[config.mk]
export PLATFORM = asap7
export DESIGN_NAME = uart_rx
export DESIGN_NICKNAME = d
export VERILOG_FILES = /design/src/rtl/uart_pkg.sv /design/src/rtl/uart_rx_sync_edge.sv /design/src/rtl/uart_rx.sv
export SDC_FILE = /design/constraint.sdc
export NUM_CORES = 1
export LEC_CHECK = 0
export BUFFER_PORTS_ARGS = -buffer_cell BUFx2_ASAP7_75t_R
export CAP_MARGIN = 40
export CORE_UTILIZATION = 55
export CORNER = WC
export CTS_CLUSTER_DIAMETER = 15
export DETAILED_ROUTE_END_ITERATION = 8
export GPL_TIMING_DRIVEN = 0
export PLACE_DENSITY = 0.75
export SLEW_MARGIN = 20
export SYNTH_ARGS = -nofsm -noshare
export SYNTH_HDL_FRONTEND = slang
export SYNTH_HIERARCHICAL = 1
export SYNTH_MINIMUM_KEEP_SIZE = 0
export SYNTH_SLANG_ARGS = --single-unit
[constraint.sdc]
# times in ps, capacitances in fF
create_clock -name sclk -period 490 [get_ports sclk]
set_input_delay 122.5 -clock sclk [delete_from_list [all_inputs] [get_ports sclk]]
set_output_delay 122.5 -clock sclk [all_outputs]
set_load 2 [all_outputs]
[src/rtl/uart_pkg.sv]
// uart_pkg -- shared definitions for the UART receiver and its matching transmitter.
// Holds the default clock/baud parameters, the derived cycles-per-bit count,
// the frame width, the FSM state encoding and the sample-point helper.
package uart_pkg;

  localparam int CLK_FREQ_DEF     = 50_000_000;
  localparam int BAUD_DEF         = 9600;
  localparam int BAUD_CNT_MAX_DEF = CLK_FREQ_DEF / BAUD_DEF;
  localparam int DATA_BITS        = 8;

  typedef enum logic [1:0] {
    IDLE  = 2'd0,
    START = 2'd1,
    DATA  = 2'd2,
    STOP  = 2'd3
  } uart_state_e;

  // Mid-bit sample point: half a bit period after the bit began.
  function automatic int sample_point(input int cnt_max);
    return cnt_max / 2;
  endfunction

endpackage

[src/rtl/uart_rx_sync_edge.sv]
// sync_edge -- two-flop synchronizer for the asynchronous serial line plus a
// third flop used to detect a falling edge on the synchronized signal.
// Ports:
//   clk   in  system clock, rising edge
//   rst_n in  synchronous active-low reset (flops reset to the idle-high level)
//   din   in  asynchronous input line
//   dout  out synchronized line (second flop)
//   fall  out high while the synchronized line has just gone 1 -> 0
module sync_edge (
  input  logic clk,
  input  logic rst_n,
  input  logic din,
  output logic dout,
  output logic fall
);

  logic rx_s1_q;
  logic rx_s2_q;
  logic rx_s3_q;
  logic rx_s1_d;
  logic rx_s2_d;
  logic rx_s3_d;

  // Next-state of the synchronizer chain.
  always_comb begin
    rx_s1_d = din;
    rx_s2_d = rx_s1_q;
    rx_s3_d = rx_s2_q;
  end

  // Synchronizer flops; reset to 1 so releasing reset never looks like a start edge.
  always_ff @(posedge clk) begin
    if (!rst_n) begin
      rx_s1_q <= 1'b1;
      rx_s2_q <= 1'b1;
      rx_s3_q <= 1'b1;
    end else begin
      rx_s1_q <= rx_s1_d;
      rx_s2_q <= rx_s2_d;
      rx_s3_q <= rx_s3_d;
    end
  end

  assign dout = rx_s2_q;
  assign fall = rx_s3_q & ~rx_s2_q;

endmodule

[src/rtl/uart_rx.sv]
// uart_rx -- 8N1 UART receiver, LSB first, idle-high line.
// Ports:
//   sclk      in  system clock, rising edge
//   rst_n     in  synchronous active-low reset
//   rx        in  asynchronous serial line
//   po_flag   out one-cycle strobe: po_data holds a newly received byte
//   po_data   out last validly received byte
//   frame_err out one-cycle strobe: stop bit was low, byte discarded
module uart_rx
  import uart_pkg::*;
#(
  parameter int CLK_FREQ     = CLK_FREQ_DEF,
  parameter int BAUD         = BAUD_DEF,
  parameter int BAUD_CNT_MAX = CLK_FREQ / BAUD
) (
  input  logic       sclk,
  input  logic       rst_n,
  input  logic       rx,
  output logic       po_flag,
  output logic [7:0] po_data,
  output logic       frame_err
);

  localparam int CNT_W = (BAUD_CNT_MAX > 2) ? $clog2(BAUD_CNT_MAX) : 1;
  localparam logic [CNT_W-1:0] CNT_LAST   = CNT_W'(BAUD_CNT_MAX - 1);
  localparam logic [CNT_W-1:0] CNT_SAMPLE = CNT_W'(sample_point(BAUD_CNT_MAX));

  logic rx_sync;
  logic rx_fall;

  uart_state_e          state_q;
  uart_state_e          state_d;
  logic [CNT_W-1:0]     baud_cnt_q;
  logic [CNT_W-1:0]     baud_cnt_d;
  logic [2:0]           bit_cnt_q;
  logic [2:0]           bit_cnt_d;
  logic [DATA_BITS-1:0] shift_q;
  logic [DATA_BITS-1:0] shift_d;
  logic [DATA_BITS-1:0] po_data_q;
  logic [DATA_BITS-1:0] po_data_d;
  logic                 po_flag_q;
  logic                 po_flag_d;
  logic                 frame_err_q;
  logic                 frame_err_d;

  logic                 sample_s;
  logic [CNT_W-1:0]     baud_next_s;

  sync_edge u_sync_edge (
    .clk  (sclk),
    .rst_n(rst_n),
    .din  (rx),
    .dout (rx_sync),
    .fall (rx_fall)
  );

  assign sample_s    = (baud_cnt_q == CNT_SAMPLE);
  assign baud_next_s = (baud_cnt_q == CNT_LAST) ? {CNT_W{1'b0}} : (baud_cnt_q + CNT_W'(1));

  // Receive FSM: next state, counters, shift register and output strobes.
  always_comb begin
    state_d     = state_q;
    baud_cnt_d  = baud_cnt_q;
    bit_cnt_d   = bit_cnt_q;
    shift_d     = shift_q;
    po_data_d   = po_data_q;
    po_flag_d   = 1'b0;
    frame_err_d = 1'b0;
    case (state_q)
      IDLE: begin
        baud_cnt_d = {CNT_W{1'b0}};
        bit_cnt_d  = 3'd0;
        if (rx_fall) begin
          state_d = START;
        end else begin
          state_d = IDLE;
        end
      end
      START: begin
        baud_cnt_d = baud_next_s;
        if (sample_s) begin
          // Line back high at mid start bit: a glitch, not a frame.
          if (rx_sync) begin
            state_d    = IDLE;
            baud_cnt_d = {CNT_W{1'b0}};
          end else begin
            state_d   = DATA;
            bit_cnt_d = 3'd0;
          end
        end else begin
          state_d = START;
        end
      end
      DATA: begin
        baud_cnt_d = baud_next_s;
        if (sample_s) begin
          shift_d[bit_cnt_q] = rx_sync;
          if (bit_cnt_q == 3'd7) begin
            state_d   = STOP;
            bit_cnt_d = 3'd0;
          end else begin
            bit_cnt_d = bit_cnt_q + 3'd1;
          end
        end else begin
          state_d = DATA;
        end
      end
      STOP: begin
        baud_cnt_d = baud_next_s;
        if (sample_s) begin
          // Leave mid stop bit so a back-to-back start edge is caught from IDLE.
          state_d    = IDLE;
          baud_cnt_d = {CNT_W{1'b0}};
          if (rx_sync) begin
            po_data_d = shift_q;
            po_flag_d = 1'b1;
          end else begin
            frame_err_d = 1'b1;
          end
        end else begin
          state_d = STOP;
        end
      end
      default: begin
        state_d    = IDLE;
        baud_cnt_d = {CNT_W{1'b0}};
        bit_cnt_d  = 3'd0;
      end
    endcase
  end

  // State and output registers.
  always_ff @(posedge sclk) begin
    if (!rst_n) begin
      state_q     <= IDLE;
      baud_cnt_q  <= {CNT_W{1'b0}};
      bit_cnt_q   <= 3'd0;
      shift_q     <= 8'h00;
      po_data_q   <= 8'h00;
      po_flag_q   <= 1'b0;
      frame_err_q <= 1'b0;
    end else begin
      state_q     <= state_d;
      baud_cnt_q  <= baud_cnt_d;
      bit_cnt_q   <= bit_cnt_d;
      shift_q     <= shift_d;
      po_data_q   <= po_data_d;
      po_flag_q   <= po_flag_d;
      frame_err_q <= frame_err_d;
    end
  end

  assign po_flag   = po_flag_q;
  assign po_data   = po_data_q;
  assign frame_err = frame_err_q;

endmodule

==> run summary, run 1 <==
Status - completed
Synth Register Bits - 39
CP Data Required Time - 572 ps
WL/cell - 1.430 µm
CP Launch Type - flip-flop
Clock Path Buffers - 2
Area leader, netlist - DFFHQNx1
Synth warnings - 33
DIE AREA - 84.00 µm²
Via Count - 1,930
Finished Layout Cells - 307
Clock Latency Late Sink - 79 ps
Vias in the first global route - 1,676
Hold Startpoint - rx
CTS sink cnt - 39
Post-CTS sizing - 0
DRC viols - 0
Worst Setup End Kind - flip-flop
FF-to-FF path depth - 8
Hold path depth - 3
Main synth FF type - DFFHQNx1
Commonest non-fill, non-tap cell in the layout - BUFx2
Share of cells above drive strength 1 - 0.4431
Fin Clk Skew - 7.298 ps
Clock Tree Root - BUFx2
Area contributors post-synth - DFFHQNx1, OA211x2, NAND2x1, AND3x1, BUFx2
R2R Path Start - baud_cnt_q[8]
FILL cells - 299
Syn Nets - 222
Antenna Nets Post-Route - 0
Worst setup startpoint - baud_cnt_q[8]
Final net count - 257
CTS Buf Count - 5
Period utilisation layout - 0.9680
Fmax achieved - 2108 MHz
Area fraction of the dominant cell type after synthesis - 0.4027
Grt ovf - 0
Worst reg-to-reg setup slack - 16 ps
Pin count of the biggest net entering global routing - 12
First-pass GRT wire length - 728 µm
Register area - 11.37 µm²
Critical path type - reg2reg
Area delta synth->final - 15.02%
Total routed wirelength - 439 µm
Post-DP HPWL - 308.2 µm
Hold WS - 59.51 ps
Tot Pwr - 117.9 µW
Die X-Extent - 9.165 µm
Site Rows - 26
Least-Margin Pin Slew - 108.6 ps
Max Cap Viol - 0
Arrival time worst endpoint - 556 ps
Number of DRC markers in iteration 0 - 60
Worst Hold Class - in2reg
I/O Buffers - 12
Final Max Slew Viols - 0
Mean Syn Cell Area - 0.1290 µm²
Minimum clock period - 474.3 ps
Critical path's slowest cell - DFFHQNx1
Core ar. - 50.04 µm²
Clock transition at path regs - 53 ps
Final worst slack - 15.69 ps
Hold endpoint - u_sync_edge/rx_s1_q
Sequential share of the synthesized area - 0.4027
CP peak stage delay - 122 ps
Power per cell area - 3628 nW/µm²
Highest-count cells in the layout ignoring fill and taps - BUFx2, DFFHQNx1, INVx1
Chip Height - 9.165 µm
CTS tree - built
Static Leakage - 458.0 nW
Max VDD drop - 0.001011 V
Starting Density - 0.5644
Drt first pass iters - 3
Async set or reset register ratio after synthesis - 0
Count of final hold-check violations - 0
Cell Area, Synth - 28.24 µm²
DR vias/cell - 6.287
Critical path cell sequence - AND2x2 > AND5x2 > AND4x1 > BUFx5 > BUFx6f > NAND2x1 > OA211x2 > BUFx3
Rel. slew slack - 0.6607
Count of unique library cells instantiated by Yosys - 36
Cells after DPL - 283
H-Tree Depth - 2
GP Congestion - 0.4960
Multi-input gate area in the final layout - 13.62 µm²
GRT Total Usage - 0.06555
Hold Buf Count CTS - 0
Setup violations, final - 0
Antenna diodes - 0
IO Pins - 13
Post-synthesis cell count - 219
Worst r2r dst - po_data[7]
Pre-CTS WS - 6.003 ps
CP Max Fanout - 10
==> how the worst max path moves through the flow <==
stage	endpoint	slack (ps)	depth (start not counted)
4_1_cts	baud_cnt_q[12]	1	5
5_1_grt	shift_q[1]	-4	8
3_5_place_dp	baud_cnt_q[12]	6	5
2_1_floorplan	baud_cnt_q[12]	20	5
3_3_place_gp	baud_cnt_q[12]	6	5
6_report	po_data[7]	16	8
==> cells in the mapped netlist (all sizes together) (2+ instances only) <==
master  number
DFFHQN      39
INV         28
BUF         25
NAND2       19
AND3        18
OA211       18
OR4         14
AND2        12
AND4         6
NOR2         5
OA21         5
OAI21        5
OR3          5
XOR2         4
AND5         3
OR5          3
AO21         2
OR2          2
==> state kept, by name, indices dropped and copies added, names as in the netlist <==
register             flops
state_q                  2
shift_q                  8
po_data                  8
u_sync_edge/rx_s1_q      1
bit_cnt_q                3
po_flag                  1
frame_err                1
u_sync_edge/rx_s3_q      1
baud_cnt_q              13
u_sync_edge/dout         1
==> critical path, delay by kind of cell, from the launching register on <==
kind                   cells  cell delay, ps
and+or+nand+nor            4             191
AOI/OAI and AO/OA          1              52
DFF                        1             122
buffers and inverters      3             108
==> report_power, final <==
group | internal (mW) | switching, mW
registers | 0.0739 | 0.000450
logic | 0.00176 | 0.00257
clock network | 0.0154 | 0.0232
==> cell families (layout without fill, tap and decap cells) <==
| logic type | count (synthesis) | count (layout) | synth area share |
|---|---|---|---|
| AOI/OAI and AO/OA | 35 | 35 | 0.1523 |
| xor gates and xnor gates | 5 | 5 | 0.02839 |
| buffers and inverters | 53 | 89 | 0.1151 |
| DFF | 39 | 39 | 0.4027 |
| and+or+nand+nor | 87 | 87 | 0.3015 |
==> stage by stage <==
step	cell area (µm²)	setup TNS, ps	util
after detailed placement	30.63	0	0.6122
after global routing	32.48	-5.550	0.6492
after global placement	30.63	0	0.6122
after floorplan	28.24	0	-
after CTS	31.45	0	0.6285
final	32.48	0	0.6492
==> area by class of cell <==
type                    instances  share of cell area
multi-input cells             127              0.4192
flip-flops and latches         39              0.3501
repair buffers                 28             0.06329
plain buffers                  25             0.06104
well taps                      52             0.04668
inverters                      28             0.03905
clock buffers                   8             0.02065
==> repair_timing <==
item / CTS / global route
pin swaps: 0 / 2
setup buffers: 2 / 14
hold endpoints to repair: 0 / 0
endpoints found under the setup margin: 1 / 2
==> layer usage <==
metal | GRT usage | wire length, µm | vias up
M7 | 0 | 0 | -
M6 | 0 | 0 | 0
M5 | 0.02252 | 10 | 0
M4 | 0.02107 | 34 | 12
M3 | 0.1218 | 210 | 82
M2 | 0.1540 | 184 | 1024
M1 | - | - | 812
Power figures use the tool's default switching activity.
==> run 2, diff against run 1 <==
Settings changed: ABC_AREA set to 1.
==> run summary, run 2 <==
Area fraction of the dominant cell type after synthesis - 0.3218 (-0.08090)
First-pass GRT wire length - 876 µm (+20%)
Clock Tree Root - BUFx2
FF-to-FF path depth - 7 (-1)
Hold endpoint - u_sync_edge/rx_s1_q
CP peak stage delay - 118 ps (-4 ps)
CP Data Required Time - 545 ps (-27 ps)
Vias in the first global route - 2,035 (+21%)
DRC viols - 0 (unchanged)
Syn Nets - 288 (+30%)
Setup repair bufs after CTS - 0 (-2)
R2R Path Start - baud_cnt_q[12]
DR vias/cell - 5.970 (-5.0%)
I/O Buffers - 12 (unchanged)
Status - completed
Fin Clk Skew - 9.065 ps (+1.767 ps)
Grt ovf - 0 (unchanged)
GP Congestion - 0.5064 (+2.1%)
Worst Hold Class - in2reg
DIE AREA - 100.3 µm² (+19%)
Core ar. - 62.15 µm² (+24%)
Power per cell area - 3208 nW/µm² (-12%)
Main synth FF type - DFFHQNx1
Finished Layout Cells - 363 (+18%)
Antenna Nets Post-Route - 0 (unchanged)
Rel. slew slack - 0.4739 (-0.1868)
Clock Path Buffers - 2 (unchanged)
Worst reg-to-reg setup slack - 77 ps (+62 ps)
Synth Register Bits - 39 (unchanged)
Hold Startpoint - rx
Die X-Extent - 10.02 µm (+9.3%)
Cell Area, Synth - 35.34 µm² (+25%)
GRT Total Usage - 0.06728 (+0.001729)
Clock Latency Late Sink - 80 ps (about the same)
Clock transition at path regs - 58 ps (+5 ps)
Pin count of the biggest net entering global routing - 13 (+1)
Number of DRC markers in iteration 0 - 63 (+5.0%)
Top reg by flops - baud_cnt_q
Delay-heaviest family, CP - simple AND/OR/NAND/NOR gates
Post-route setup TNS - 0 ps (unchanged)
Post-CTS sizing - 0 (unchanged)
Setup violations, final - 0 (unchanged)
RSZ-0062 raised after global routing - false
Switching pwr - 29.61 µW (+13%)
Cells after DPL - 355 (+25%)
Antenna diodes - 0 (unchanged)
H-Tree Depth - 2 (unchanged)
Count of unique library cells instantiated by Yosys - 26 (-28%)
CTS tree - built
Commonest cells post-synth - INVx1, DFFHQNx1, NOR2x1
CTS Buf Count - 5 (unchanged)
Hold WS - 55.39 ps (-4.115 ps)
Total routed wirelength - 497 µm (+13%)
Area contributors post-synth - DFFHQNx1, NAND3x1, NOR2x1, AOI21x1, NAND2x1
Site Rows - 29 (+12%)
Hold Buf Count CTS - 0 (unchanged)
Top-count cell post-synth - INVx1
Max VDD drop - 0.001265 V (+25%)
Count of final hold-check violations - 0 (unchanged)
Max Cap Viol - 0 (unchanged)
Least-Margin Pin Slew - 168.4 ps (+59.78 ps)
Final net count - 307 (+19%)
CP Max Fanout - 8 (-2)
Synth warnings - 33 (unchanged)
Async set or reset register ratio after synthesis - 0 (unchanged)
Share of cells above drive strength 1 - 0.2131 (-0.2300)
Area leader, netlist - DFFHQNx1
Critical path's slowest cell - DFFHQNx1
Hold path depth - 3 (unchanged)
CP Launch Type - flip-flop
Critical path type - reg2reg
CTS sink cnt - 39 (unchanged)
Int Power - 93.99 µW (+3.1%)
Static Leakage - 455.9 nW (-0.46%)
Minimum clock period - 412.6 ps (-61.76 ps)
Final Max Slew Viols - 0 (unchanged)
Chip Height - 10.02 µm (+9.3%)
Sequential share of the synthesized area - 0.3218 (-0.08090)
IO Pins - 13 (unchanged)
WL/cell - 1.369 µm (-4.3%)
Critical path cell sequence - NAND2x1 > INVx1 > NAND3x1 > NOR2x1 > NAND3x2 > OAI21x1 > AOI21x1
Post-synthesis cell count - 285 (+30%)
Period utilisation layout - 0.8420 (-0.1260)
FILL cells - 335 (+12%)
Fmax achieved - 2424 MHz (+15%)
Clk pwr share - 0.347 (+0.019)
Commonest non-fill, non-tap cell in the layout - INVx1
Drt first pass iters - 3 (unchanged)
Post-DP HPWL - 385 µm (+25%)
Max reg flops - 13 (unchanged)
Via Count - 2,167 (+12%)
Mean Syn Cell Area - 0.1240 µm² (-3.8%)
Worst Setup End Kind - flip-flop
Starting Density - 0.5686 (+0.004231)
Sequential Power Share - 0.600 (-0.032)
Worst r2r dst - po_data[0]
Comb pwr share - 0.053 (+0.013)
Area delta synth->final - 9.406%
Highest-count cells in the layout ignoring fill and taps - INVx1, DFFHQNx1, NOR2x1
Arrival time worst endpoint - 468 ps (-89 ps)
Buf/Inv on CP - 1 (-2)
Switching share of total power - 0.2387 (+0.01605)
## run 2: cell types whose count changed after synthesis, moves of 13 or more
| cell | previous run | this run |
|---|---|---|
| NAND3x1 | 0 | 23 |
| BUFx2 | 20 | 6 |
| INVx1 | 27 | 44 |
| AOI21x1 | 1 | 22 |
| OR4x1 | 13 | 0 |
| OA211x2 | 18 | 0 |
| NOR2x1 | 4 | 37 |
## run 2: worst max path at each step
stage / slack [ps] / cells past startpoint / startpoint / endpoint
3_5_place_dp: 82 / 5 / rst_n / shift_q[7]
3_3_place_gp: 85 / 5 / rst_n / shift_q[7]
2_1_floorplan: 124 / 7 / baud_cnt_q[12] / po_data[0]
5_1_grt: 62 / 8 / baud_cnt_q[5] / po_data[5]
6_report: 77 / 7 / baud_cnt_q[12] / po_data[0]
4_1_cts: 76 / 7 / baud_cnt_q[12] / po_data[0]
## run 2: power by group through the flow
stage          Combinational [mW]  Sequential [mW]  Clock (mW)
6_report                  0.00656           0.0745      0.0430
5_1_grt                   0.00692           0.0746      0.0461
4_1_cts                   0.00662           0.0745      0.0441
3_5_place_dp              0.00661           0.0777           0
3_3_place_gp              0.00660           0.0777           0
2_1_floorplan             0.00556           0.0777           0
## run 2: kinds of logic (layout without fill, tap and decap cells)
kind of cell | count (synthesis) | in the layout | synth area share
buf+inv | 61 | 81 | 0.09200
simple gates | 125 | 125 | 0.3820
flops | 39 | 39 | 0.3218
compound gates | 49 | 49 | 0.1543
xor+xnor | 11 | 11 | 0.04992
## run 2: final cells by class
class                           count  area, µm²  share of cell area
Multi-Input combinational cell    185      20.72              0.5358
Clock buffer                        7     0.6853             0.01772
Inverter                           50      2.304             0.05958
Sequential cell                    39      11.37              0.2941
Tap cell                           58      1.691             0.04374
Buffer                             11     0.9477             0.02451
Clock inverter                      1    0.07290            0.001885
Timing Repair Buffer               12     0.8748             0.02262
## run 2: per-stage QoR
step                power, mW  cell area, µm²  utilization  setup WS, ps
floorplan             0.08326           35.34            -         123.8
global placement      0.08434           37.91       0.6099         84.61
detailed placement    0.08435           37.91       0.6099         81.96
CTS                    0.1252           38.67       0.6221         75.83
global route           0.1276           38.67       0.6221         61.77
finish                 0.1241           38.67       0.6221         77.44
## run 2: per-layer routing
layer	GRT usage	up-vias	routed length, µm
M1	-	937	-
M2	0.1577	1151	223
M3	0.1288	64	232
M4	0.01714	15	28
M5	0.02426	0	12
M6	0	0	0
M7	0	-	0
## run 2: tightest hold or removal path: stages
cell	delay, ps
BUFx2	23
INVx1	11
NAND2x1	10
==> run 3, diff against run 2 <==
Clock period 490 ps to 390 ps, I/O delays scaled along.
==> run summary, run 3 (synthesized netlist as in run 2, its figures left out) <==
Final net count - 326 (+6.2%)
DRC viols - 0 (unchanged)
Register area - 11.37 µm² (unchanged)
Minimum clock period - 384.4 ps (-28.14 ps)
Core ar. - 62.15 µm² (unchanged)
Clock Latency Late Sink - 81 ps (about the same)
Pin count of the biggest net entering global routing - 13 (unchanged)
Clock transition at path regs - 60 ps (+2 ps)
Period utilisation layout - 0.9857 (+0.1437)
IO Pins - 13 (unchanged)
Top reg by flops - baud_cnt_q
Count of final hold-check violations - 0 (unchanged)
Via Count - 2,330 (+7.5%)
Drt first pass iters - 2 (-1)
DIE AREA - 100.3 µm² (unchanged)
Fin Clk Skew - 9.819 ps (+0.7545 ps)
Switching share of total power - 0.2426 (+0.003927)
Share of cells above drive strength 1 - 0.2809 (+0.06775)
GP Congestion - 0.5064 (unchanged)
CP Launch Type - flip-flop
Final Max Slew Viols - 0 (unchanged)
Clock Tree Root - BUFx2
Max Cap Viol - 0 (unchanged)
Power per cell area - 3872 nW/µm² (+21%)
Static Leakage - 500.3 nW (+9.7%)
Rel. slew slack - 0.4674 (-0.006486)
Max reg flops - 13 (unchanged)
GRT Total Usage - 0.06814 (+0.0008625)
Multi-input gate area in the final layout - 21.10 µm² (+1.8%)
Sequential Power Share - 0.596 (-0.004)
CTS tree - built
H-Tree Depth - 2 (unchanged)
DR vias/cell - 6.099 (+2.2%)
Clk pwr share - 0.347 (about the same)
Int Power - 118.3 µW (+26%)
Vias in the first global route - 2,053 (+0.88%)
Status - completed
Post-DP HPWL - 385 µm (unchanged)
RSZ-0062 raised after global routing - true
Arrival time worst endpoint - 466 ps (-2 ps)
CTS sink cnt - 39 (unchanged)
Fmax achieved - 2601 MHz (+7.3%)
Max VDD drop - 0.001605 V (+27%)
CP Data Required Time - 472 ps (-74 ps)
Least-Margin Pin Slew - 170.4 ps (+2.076 ps)
Worst Hold Class - in2reg
FILL cells - 327 (-2.4%)
First-pass GRT wire length - 886 µm (+1.1%)
Post-route setup TNS - 0 ps (unchanged)
CTS Buf Count - 5 (unchanged)
Commonest non-fill, non-tap cell in the layout - INVx1
Area delta synth->final - 14.64%
Switching pwr - 38.06 µW (+29%)
Setup violations, final - 0 (unchanged)
Worst Setup End Kind - flip-flop
Clock Path Buffers - 2 (unchanged)
Tot Pwr - 156.9 µW (+26%)
Grt ovf - 0 (unchanged)
CP Max Fanout - 5 (-3)
Antenna diodes - 0 (unchanged)
Antenna Nets Post-Route - 0 (unchanged)
Starting Density - 0.5686 (unchanged)
Hold Buf Count CTS - 0 (unchanged)
Total routed wirelength - 539 µm (+8.5%)
Highest-count cells in the layout ignoring fill and taps - INVx1, DFFHQNx1, BUFx2
Chip Height - 10.02 µm (unchanged)
Die X-Extent - 10.02 µm (unchanged)
Hold WS - 29.13 ps (-26.26 ps)
WL/cell - 1.411 µm (+3.1%)
Site Rows - 29 (unchanged)
Number of DRC markers in iteration 0 - 65 (+3.2%)
Critical path type - reg2reg
Comb pwr share - 0.057 (+0.004)
I/O Buffers - 12 (unchanged)
## run 3: cell types whose count changed in the layout (fill, tap and decap cells not counted), sizes merged
cell	delta
NAND2	+1
BUF	+18
## run 3: worst paths after layout
path,start,depth (start not counted),end,slack [ps]
max reg2reg,baud_cnt_q[0],7,bit_cnt_q[0],6
min,rx,3,u_sync_edge/rx_s1_q,29
min reg2reg,u_sync_edge/rx_s1_q,1,u_sync_edge/dout,68
max,baud_cnt_q[0],7,bit_cnt_q[0],6
## run 3: per-stage QoR
step	instance area (µm²)	instances	setup WS, ps	utilization
2_1_floorplan	35.34	285	23.83	-
3_3_place_gp	37.91	355	-7.166	0.6099
3_5_place_dp	37.91	355	-12.75	0.6099
4_1_cts	39.18	369	0.7474	0.6303
5_1_grt	40.52	382	-6.485	0.6519
6_report	40.52	382	5.577	0.6519
## run 3: power groups by stage
stage          clock [mW]  combinational [mW]  sequential (mW)
2_1_floorplan           0             0.00690           0.0976
3_3_place_gp            0             0.00820           0.0976
3_5_place_dp            0             0.00821           0.0976
4_1_cts            0.0554             0.00849           0.0935
5_1_grt            0.0580             0.00933           0.0936
6_report           0.0545             0.00889           0.0935
## run 3: worst max-delay path: stages, from the launching register on
cell	delay [ps]
DFFHQNx1	111
NAND2x1	30
BUFx3	36
OR3x2	58
BUFx3	36
OAI21x1	43
AND3x1	54
NOR2x1	17
## run 3: cell type report
class,count,area share
Tap cell,58,0.04174
Inverter,50,0.05793
Buffer,10,0.02087
Sequential cell,39,0.2807
Multi-Input combinational cell,186,0.5207
Clock inverter,1,0.001799
Clock buffer,7,0.01691
Timing Repair Buffer,31,0.05937
## run 3: metal layers
metal / track usage / wire (µm)
M7: 0 / 0
M6: 0 / 0
M5: 0.02426 / 12
M4: 0.01714 / 30
M3: 0.1323 / 259
M2: 0.1581 / 236
## run 3: what timing repair did
item,4_1_cts,5_1_grt
setup buffers,6,13
cloned,0,1
gates resized for setup,1,7
endpoints found under the setup margin,24,20
pin swaps,3,11
